==> config.mk <==
export PLATFORM = ihp-sg13g2
export DESIGN_NAME = mwc_fifo
export DESIGN_NICKNAME = d
export VERILOG_FILES = /design/src/rtl/mwc_pkg.sv /design/src/rtl/mwc_fifo.sv
export SDC_FILE = /design/constraint.sdc
export NUM_CORES = 1
export LEC_CHECK = 0
export ABC_CLOCK_PERIOD_IN_PS = 1500
export BUFFER_PORTS_ARGS = -buffer_cell sg13g2_buf_1
export CAP_MARGIN = 30
export CELL_PAD_IN_SITES_DETAIL_PLACEMENT = 0
export CELL_PAD_IN_SITES_GLOBAL_PLACEMENT = 1
export CORE_MARGIN = 25
export CORE_UTILIZATION = 50
export DETAILED_ROUTE_END_ITERATION = 10
export GPL_ROUTABILITY_DRIVEN = 0
export GPL_TIMING_DRIVEN = 0
export PLACE_DENSITY = 0.89
export SLEW_MARGIN = 25
export SYNTH_ARGS = -nofsm -noshare
export SYNTH_HDL_FRONTEND = slang
export SYNTH_SLANG_ARGS = --single-unit
export TNS_END_PERCENT = 10
==> constraint.sdc <==
create_clock -name clk -period 1.5 [get_ports clk]
set_input_delay 0 -clock clk [delete_from_list [all_inputs] [get_ports clk]]
set_output_delay 0 -clock clk [all_outputs]
set_load 0.02 [all_outputs]
==> src/rtl/mwc_pkg.sv <==
// Shared definitions for the memory-write checker.
//   state_t      : checker FSM encoding (IDLE / RUN / DONE)
//   DEF_*        : default parameter values used by the interface,
//                  the expected-write FIFO and the top level
package mwc_pkg;

    localparam int DEF_DATA_W  = 8;
    localparam int DEF_ADDR_W  = 16;
    localparam int DEF_DEPTH   = 8;
    localparam int DEF_CNT_W   = 8;
    localparam int DEF_TIMEOUT = 1024;

    typedef enum logic [1:0] {
        ST_IDLE = 2'd0,
        ST_RUN  = 2'd1,
        ST_DONE = 2'd2
    } state_t;

endpackage

==> src/rtl/mwc_fifo.sv <==
// Synchronous FIFO holding expected {addr,data} entries.
//   clk, reset        : clock, async active-high reset (empties the queue)
//   push, push_data   : write an entry (ignored when full)
//   pop, pop_data     : drop the head entry (ignored when empty); pop_data
//                       always shows the current head
//   full, empty, count: occupancy status
module mwc_fifo
    import mwc_pkg::*;
#(
    parameter  int WIDTH = DEF_ADDR_W + DEF_DATA_W,
    parameter  int DEPTH = DEF_DEPTH,
    localparam int AW    = $clog2(DEPTH)
) (
    input  logic             clk,
    input  logic             reset,
    input  logic             push,
    input  logic [WIDTH-1:0] push_data,
    input  logic             pop,
    output logic [WIDTH-1:0] pop_data,
    output logic             full,
    output logic             empty,
    output logic [AW:0]      count
);

    logic [WIDTH-1:0] mem [DEPTH];
    // One extra pointer bit distinguishes full from empty.
    logic [AW:0] wr_ptr;
    logic [AW:0] rd_ptr;
    logic        do_push;
    logic        do_pop;

    assign count    = wr_ptr - rd_ptr;
    assign empty    = (wr_ptr == rd_ptr);
    assign full     = (wr_ptr[AW] != rd_ptr[AW]) && (wr_ptr[AW-1:0] == rd_ptr[AW-1:0]);
    assign do_push  = push && !full;
    assign do_pop   = pop && !empty;
    assign pop_data = mem[rd_ptr[AW-1:0]];

    always_ff @(posedge clk or posedge reset) begin
        if (reset) begin
            wr_ptr <= '0;
            rd_ptr <= '0;
        end else begin
            if (do_push) wr_ptr <= wr_ptr + 1'b1;
            if (do_pop)  rd_ptr <= rd_ptr + 1'b1;
        end
    end

    always_ff @(posedge clk) begin
        if (do_push) mem[wr_ptr[AW-1:0]] <= push_data;
    end

endmodule

==> metrics, run 1 <==
Worst Setup End Kind=register; ratio of cells with drive above 1 in the final layout=15.7%; Port Buf Inserts=32; Data required, critical path=1750 ps; Fin Hold WS=-54.0 ps; Tapcells=0; Post-DP HPWL=23600 um; YS warnings=1; post-synth cell types=28; Filler cells=1379; clock transition at the registers of the reported paths=30 ps; cell count after placement=854; Detail Route Antenna Nets=0; I/O pin cnt=58; RSZ-0062 raised after global routing=yes; CTS root buffer=buf_8; Synth Cell Area=0.0173 sq mm; Die ar.=0.0557 sq mm; Worst Hold Class=input port to register; H-tree levels=5; hold_buf cts=25; gr ovfl total=0; CP arrival=1820 ps; vias in the first global route=6367; Tcrit/Tclk final=105%; depth of the worst hold-timing path=2; Rel. slew slack=86.3%; Clock Sinks=200; Worst VDD drop=9.45 mV; cts bufs inserted=49; Core Region=0.0336 sq mm; status=complete, but fails checks; fmax=634 MHz; kind of critical path=register to register; drt via density=5.91; post-route setup TNS=-1500 ps; R2R setup slack=-80 ps; leak pwr=922 nW; die height=236 um; drt drc=0; power density cells=1150 mW/mm^2; Final Setup Violations=53; clock latency on the worst-skew pair=380 ps; overall routing resource usage=7.86%; diode count=0; Tmin final=1580 ps; # nets final=988; Die Span X=236 um; Routed WL=32900 um; CTS tree=done; initial antenna violation count=0; largest net degree at the start of global routing=17; CTS Buffer Depth=3; Routed WL per cell=34.0 um; startpoint types=register; Iteration-0 DRC Markers=285; setup ws final=-76.8 ps; first-pass GRT wire length=48600 um; pins over their fanout limit=1; DR pass1 iterations=4; post-synthesis sequential area ratio=56.7%; via count of the routed design=5708; FF+latch count, synth=200; Worst Path Max Fanout=8; Slew Viols, Final=0; area grow syn2layout=30.1%; final hold violation count=8; slew of the pin with the lowest slew margin=342 ps; failing checks=negative hold slack, max-fanout violations, negative setup slack; Finished Layout Cells=966; std cell rows=48; Syn Area/Cell=28.9 sq um; Syn Inst Count=598; Initial Util=51.4%; Final Skew=7.42 ps; Max-Cap Viols=0; R2R depth=11
[metrics by stage]
step           utilization (%)  setup slack (ps)  power [mW]  area, sq um
2_1_floorplan                -               150        17.7        18700
3_3_place_gp              56.3              39.0        19.4        18900
3_5_place_dp              57.0              -729        19.9        19100
4_1_cts                   65.2             -8.29        25.5        21900
5_1_grt                   66.9              -159        26.9        22500
6_report                  66.9             -76.8        25.9        22500
[sequential cells by signal, summed over array words and instances, names as in the netlist]
register  count
mem         192
rd_ptr        4
wr_ptr        4
[power by group]
group	internal (mW)	total, mW	switching, mW
combinational	5.55	9.20	3.64
clock	3.18	4.81	1.63
sequential	10.9	11.9	0.960
[timing repair]
item                                   CTS  global route
setup buffers                           18            14
pin swaps                                7             4
endpoints found under the hold margin  199             8
cloned                                   0             0
setup endpoints to repair              211           172
resized for setup                      110            46
[cells by family after synthesis]
group           after synthesis  share of synthesized area [%]
other cells                   1                         0.0420
buf+inv                      74                           5.99
xor+xnor                     13                           1.09
mux                         264                           33.3
compound gates                9                          0.504
simple gates                 37                           2.42
flops                       200                           56.7
[cells in the final DEF, fill, tap and decap left out, drive strengths merged]
cell type,count
nand3,4
nand2,5
nor2,5
mux4,48
or4,2
buf,213
dlygate4sd3,25
xor2,6
or3,3
nor2b,4
a21oi,3
dfrbpq,200
o21ai,5
mux2,216
nand4,1
a221oi,1
and2,2
nand3b,2
tiehi,192
nor3,4
inv,13
xnor2,7
nor4,5
[final timing paths]
path / from / to
worst max register to register: rd_ptr[1] / mem[1][23]
worst min-delay path: push_data[3] / mem[3][3]
worst max-delay path: rd_ptr[1] / mem[1][23]
min in group asynchronous: reset / wr_ptr[3]
max in group asynchronous: reset / wr_ptr[0]
worst min register to register: mem[6][9] / mem[6][9]
[worst max-delay path, stage by stage, from the launching register on]
cell      delay (ps)
dfrbpq_2         190
buf_8             80
buf_16            70
xor2_1           150
nor4_2           100
buf_8            100
buf_16            70
nor4_2           210
buf_8            160
buf_16            80
buf_16            80
mux2_1           170
[area by class of cell]
| cell class | instances | area (sq um) | area share [%] |
|---|---|---|---|
| clock inverters | 8 | 43.5 | 0.194 |
| flip-flops and latches | 200 | 9800 | 43.6 |
| plain buffers | 67 | 1160 | 5.17 |
| clock buffers | 49 | 1500 | 6.68 |
| tie cells | 192 | 1390 | 6.19 |
| inverters | 5 | 29.0 | 0.129 |
| multi-input cells | 323 | 6460 | 28.7 |
| repair buffers | 122 | 2110 | 9.37 |
[cells in the mapped netlist (all sizes together)]
library cell	count	area (sq um)
or4	2	32.7
mux2	216	3930
or3	3	38.1
mux4	48	1830
nand2	5	36.3
a21oi	3	27.2
nand3b	2	25.4
nor2b	4	36.3
nand3	4	36.3
buf	69	1010
nand4	1	10.9
xor2	6	87.1
o21ai	5	45.4
nor2	5	39.9
dfrbpq	200	9800
inv	5	27.2
a221oi	1	14.5
tiehi	1	7.26
nor3	4	36.3
and2	2	18.1
nor4	5	109
xnor2	7	102
[metal layers]
layer	GRT usage, %	vias up	wire [um]
Metal2	20.3	2708	18900
Metal3	11.9	66	13400
Metal4	0.118	0	524
Metal5	0	-	0
Metal1	-	2934	-
No activity file was read; power rests on OpenSTA's default activity.
==> inputs of run 2 (changes only) <==
TNS_END_PERCENT = 5   (was 10)
==> run 2 against run 1 <==
The flow still finishes with violations (negative hold slack, max-fanout violations, negative setup slack); critical path type unchanged; routed wire length is 0.12% higher; hold slack better by 4.1 ps; count of clock-buffer cells in the layout stayed put; global-route usage stayed put; highest routed layer is now Metal5; critical path depth stayed put; non-clock buffer count is 2 lower; worst setup slack better by 6.4 ps.
==> metrics, run 2 (synthesis gave the netlist of run 1 again) <==
Hold Path Sink=mem[3][3]; Initial Util=51.4%; Rel. slew slack=86.7%; Detail Route Antenna Nets=0; end of the worst register-to-register path=mem[1][23]; leak pwr=924 nW; # nets final=986; commonest non-fill, non-tap cell in the layout=mux2_1; kind of critical path=register to register; post-route setup TNS=-1250 ps; Die ar.=0.0557 sq mm; Fin Hold WS=-49.9 ps; R2R setup slack=-70 ps; CTS root buffer=buf_8; Data required, critical path=1750 ps; Worst VDD drop=9.47 mV; CP Cell Sequence=buf_8 -> buf_16 -> xor2_1 -> nor4_2 -> buf_8 -> buf_16 -> nor4_2 -> buf_8 -> buf_16 -> buf_16 -> mux2_1; cell count after placement=854; Slew Viols, Final=0; max reg flops=192; Tapcells=0; Worst Setup End Kind=register; ratio of cells with drive above 1 in the final layout=15.6%; pins over their fanout limit=1; Final Skew=6.48 ps; DR pass1 iterations=4; CP arrival=1820 ps; depth of the worst hold-timing path=2; Worst Hold Launch=push_data[3]; diode count=0; cts bufs inserted=49; gr ovfl total=0; Iteration-0 DRC Markers=291; max incr delay on CP=210 ps; final hold violation count=8; drt drc=0; largest net degree at the start of global routing=17; overall routing resource usage=7.86%; Routed WL per cell=34.2 um; Clock Sinks=200; first-pass GRT wire length=48600 um; power density cells=1150 mW/mm^2; Tmin final=1570 ps; Routed WL=32900 um; die height=236 um; failing checks=negative hold slack, max-fanout violations, negative setup slack; vias in the first global route=6367; Tcrit/Tclk final=105%; Post-DP HPWL=23600 um; via count of the routed design=5697; CTS tree=done; most used cell, CP=buf_16; commonest cells after routing, fill and taps aside=mux2_1, dfrbpq_1, tiehi; H-tree levels=5; critical register-to-register path startpoint=rd_ptr[1]; area grow syn2layout=29.9%; startpoint types=register; hold_buf cts=25; total power=25.8 mW; CTS Buffer Depth=3; Finished Layout Cells=964; Core Region=0.0336 sq mm; Post-Place Setup Slack=-729 ps; Max-Cap Viols=0; initial antenna violation count=0; fmax=637 MHz; Port Buf Inserts=32; Worst Path Max Fanout=8; Slowest cell on crit path=nor4_2; drt via density=5.91; setup ws final=-70.4 ps; I/O pin cnt=58; Worst Hold Class=input port to register; slew of the pin with the lowest slew margin=334 ps; R2R depth=11; std cell rows=48; status=complete, but fails checks; Final Setup Violations=47; clock transition at the registers of the reported paths=30 ps; clock latency on the worst-skew pair=370 ps; Die Span X=236 um; RSZ-0062 raised after global routing=yes
==> run 2: cell types whose count changed in the layout (fill, tap and decap cells not counted) <==
cell and change:
buf_8 -2
==> run 2: worst max-delay path by stage <==
| stage | endpoint | slack, ps | from | depth (start not counted) |
|---|---|---|---|---|
| after floorplan | mem[0][10] | 150 | wr_ptr[0] | 8 |
| after global placement | mem[1][19] | 40 | wr_ptr[2] | 8 |
| after detailed placement | mem[1][23] | -730 | rd_ptr[1] | 11 |
| after CTS | mem[1][3] | -8 | rd_ptr[1] | 11 |
| after global routing | mem[1][3] | -160 | rd_ptr[1] | 11 |
| final | mem[1][23] | -70 | rd_ptr[1] | 11 |
==> run 2: routing by layer <==
metal | up-vias | wire [um] | track usage, %
Metal3 | 65 | 13400 | 11.9
Metal5 | - | 2 | 0
Metal1 | 2934 | - | -
Metal2 | 2696 | 19000 | 20.3
Metal4 | 2 | 482 | 0.118
==> run 2: layout make-up <==
| class | count | area [sq um] |
|---|---|---|
| flip-flops and latches | 200 | 9800 |
| clock buffers | 49 | 1500 |
| clock inverters | 8 | 43.5 |
| plain buffers | 67 | 1160 |
| fillers | 1382 | 11200 |
| inverters | 5 | 29.0 |
| tie cells | 192 | 1390 |
| repair buffers | 120 | 2060 |
| multi-input cells | 323 | 6460 |
==> run 2: critical path, delay by kind of cell, from the launching register on <==
kind          cells  cell delay [ps]
xor+xnor          1              150
buf+inv           7              640
flops             1              190
mux               1              170
simple gates      2              310
==> run 2: where the power goes <==
part | internal [mW] | switching [mW]
registers | 10.9 | 0.959
clock network | 3.18 | 1.62
logic | 5.54 | 3.64
==> run 2: repair_timing <==
item,4_1_cts,5_1_grt
endpoints found under the hold margin,199,8
setup buffers,18,12
pin swaps,7,4
gates cloned,0,0
resized for setup,110,46
setup endpoints to repair,211,172
==> run 2: through the flow <==
stage	area, sq um	util (%)
finish	22500	66.8
global route	22500	66.8
CTS	21900	65.2
detailed placement	19100	57.0
global placement	18900	56.3
floorplan	18700	-
==> inputs of run 3 (changes only) <==
CELL_PAD_IN_SITES_DETAIL_PLACEMENT = unset   (was 0)
CELL_PAD_IN_SITES_GLOBAL_PLACEMENT = unset   (was 1)
PLACE_DENSITY = 0.81   (was 0.89)
==> run 3 against run 2 <==
The run ends with max-fanout violations, negative setup slack unresolved; fmax increased by 2.8%; worst setup slack better by 43 ps; first-iteration DRC count up 23%; final cell count down 0.52%; final area fell by 0.14%; via count rose by 0.39%.
==> metrics, run 3 (synthesis gave the netlist of run 1 again) <==
first-pass GRT wire length=46700 um; end of the worst register-to-register path=mem[1][22]; pins over their fanout limit=1; Routed WL per cell=33.9 um; clock latency on the worst-skew pair=370 ps; CTS root buffer=buf_8; cts bufs inserted=49; CP arrival=1780 ps; Finished Layout Cells=959; initial antenna violation count=0; Max-Cap Viols=0; Final Skew=7.95 ps; Worst Path Max Fanout=8; Final Setup Violations=35; Fin Hold WS=22.6 ps; Core Region=0.0336 sq mm; drt via density=5.96; cell count after placement=854; slew of the pin with the lowest slew margin=275 ps; Routed WL=32500 um; area grow syn2layout=29.7%; Iteration-0 DRC Markers=359; Initial Util=51.4%; largest net degree at the start of global routing=17; final hold violation count=0; CTS tree=done; Post-Place Setup Slack=-703 ps; die height=236 um; ratio of cells with drive above 1 in the final layout=15.5%; kind of critical path=register to register; Post-DP HPWL=21400 um; power density cells=1150 mW/mm^2; vias in the first global route=6128; Clock Sinks=200; Tmin final=1530 ps; critical register-to-register path startpoint=rd_ptr[1]; Worst Setup End Kind=register; std cell rows=48; fmax=655 MHz; drt drc=0; commonest non-fill, non-tap cell in the layout=mux2_1; fin area=0.0224 sq mm; Worst Hold Class=input port to asynchronous set/reset pin; status=complete, but fails checks; Port Buf Inserts=32; DR pass1 iterations=4; area post-placement=0.0191 sq mm; # nets final=981; H-tree levels=5; overall routing resource usage=7.52%; commonest cells after routing, fill and taps aside=mux2_1, dfrbpq_1, tiehi; Rel. slew slack=89.0%; Detail Route Antenna Nets=0; Data required, critical path=1750 ps; Slew Viols, Final=0; via count of the routed design=5719; Worst VDD drop=24.3 mV; CTS Buffer Depth=3; setup ws final=-27.3 ps; failing checks=max-fanout violations, negative setup slack; startpoint types=register; diode count=0; max reg flops=192; R2R setup slack=-30 ps; RSZ-0062 raised after global routing=yes; Tcrit/Tclk final=102%; gr ovfl total=0; Die Span X=236 um; Die ar.=0.0557 sq mm; leak pwr=930 nW; clock transition at the registers of the reported paths=30 ps; Tapcells=0; I/O pin cnt=58; R2R depth=11
-- run 3: cell types whose count changed in the layout (fill, tap and decap cells not counted) --
cell / previous run / this run
buf_1: 78 / 72
nor2_2: 2 / 1
nor2_1: 3 / 4
dlygate4sd3_1: 25 / 26
-- run 3: where the power goes --
group          switching (mW)  internal, mW  total (mW)
combinational            3.61          5.53        9.14
sequential              0.932          10.9        11.8
clock                    1.66          3.18        4.84
total                    6.20          19.6        25.8
-- run 3: layout make-up --
| type | instances | area [sq um] |
|---|---|---|
| fill | 1350 | 11200 |
| sequential | 200 | 9800 |
| multi-input combinational | 323 | 6450 |
| timing repair buffer | 116 | 2120 |
| clock buffer | 49 | 1500 |
| tie | 192 | 1390 |
| buffer | 66 | 1070 |
| clock inverter | 8 | 43.5 |
| inverter | 5 | 29.0 |
-- run 3: through the flow --
stage	TNS, ps	power, mW	utilization, %
2_1_floorplan	0	17.7	-
3_3_place_gp	0	19.5	56.3
3_5_place_dp	-72080	19.8	57.0
4_1_cts	-18.9	25.3	64.8
5_1_grt	-8350	26.8	66.7
6_report	-410	25.8	66.7
-- run 3: per-layer routing --
metal	global-route usage [%]	wire length, um	vias up
Metal5	0	0	-
Metal4	0	600	0
Metal3	11.9	13500	69
Metal2	19.0	18400	2708
Metal1	-	-	2942
-- run 3: critical path: stages (launching register included) --
cell and delay [ps]:
dfrbpq_2 190, buf_8 80, buf_16 70, xor2_1 130
nor4_2 80, buf_8 90, buf_16 70, nor4_2 200
buf_8 160, buf_16 80, buf_16 80, mux2_1 160
-- run 3: timing repair --
action                     CTS  global route
setup endpoints to repair  207           172
pin swaps                    7             5
hold buffers                26             0
resized for setup          104            46
setup buffers               13            13
hold endpoints to repair   199             0
-- run 3: worst max path at each step --
stage                         start           to  slack (ps)  depth (start not counted)
after floorplan           wr_ptr[0]   mem[0][10]         150                          8
after global placement    wr_ptr[2]    mem[1][9]          40                          8
after detailed placement  rd_ptr[1]    mem[1][9]        -700                         11
after CTS                 rd_ptr[1]  pop_data[4]         -20                          6
after global routing      rd_ptr[1]   mem[1][18]        -130                         11
final                     rd_ptr[1]   mem[1][22]         -30                         11
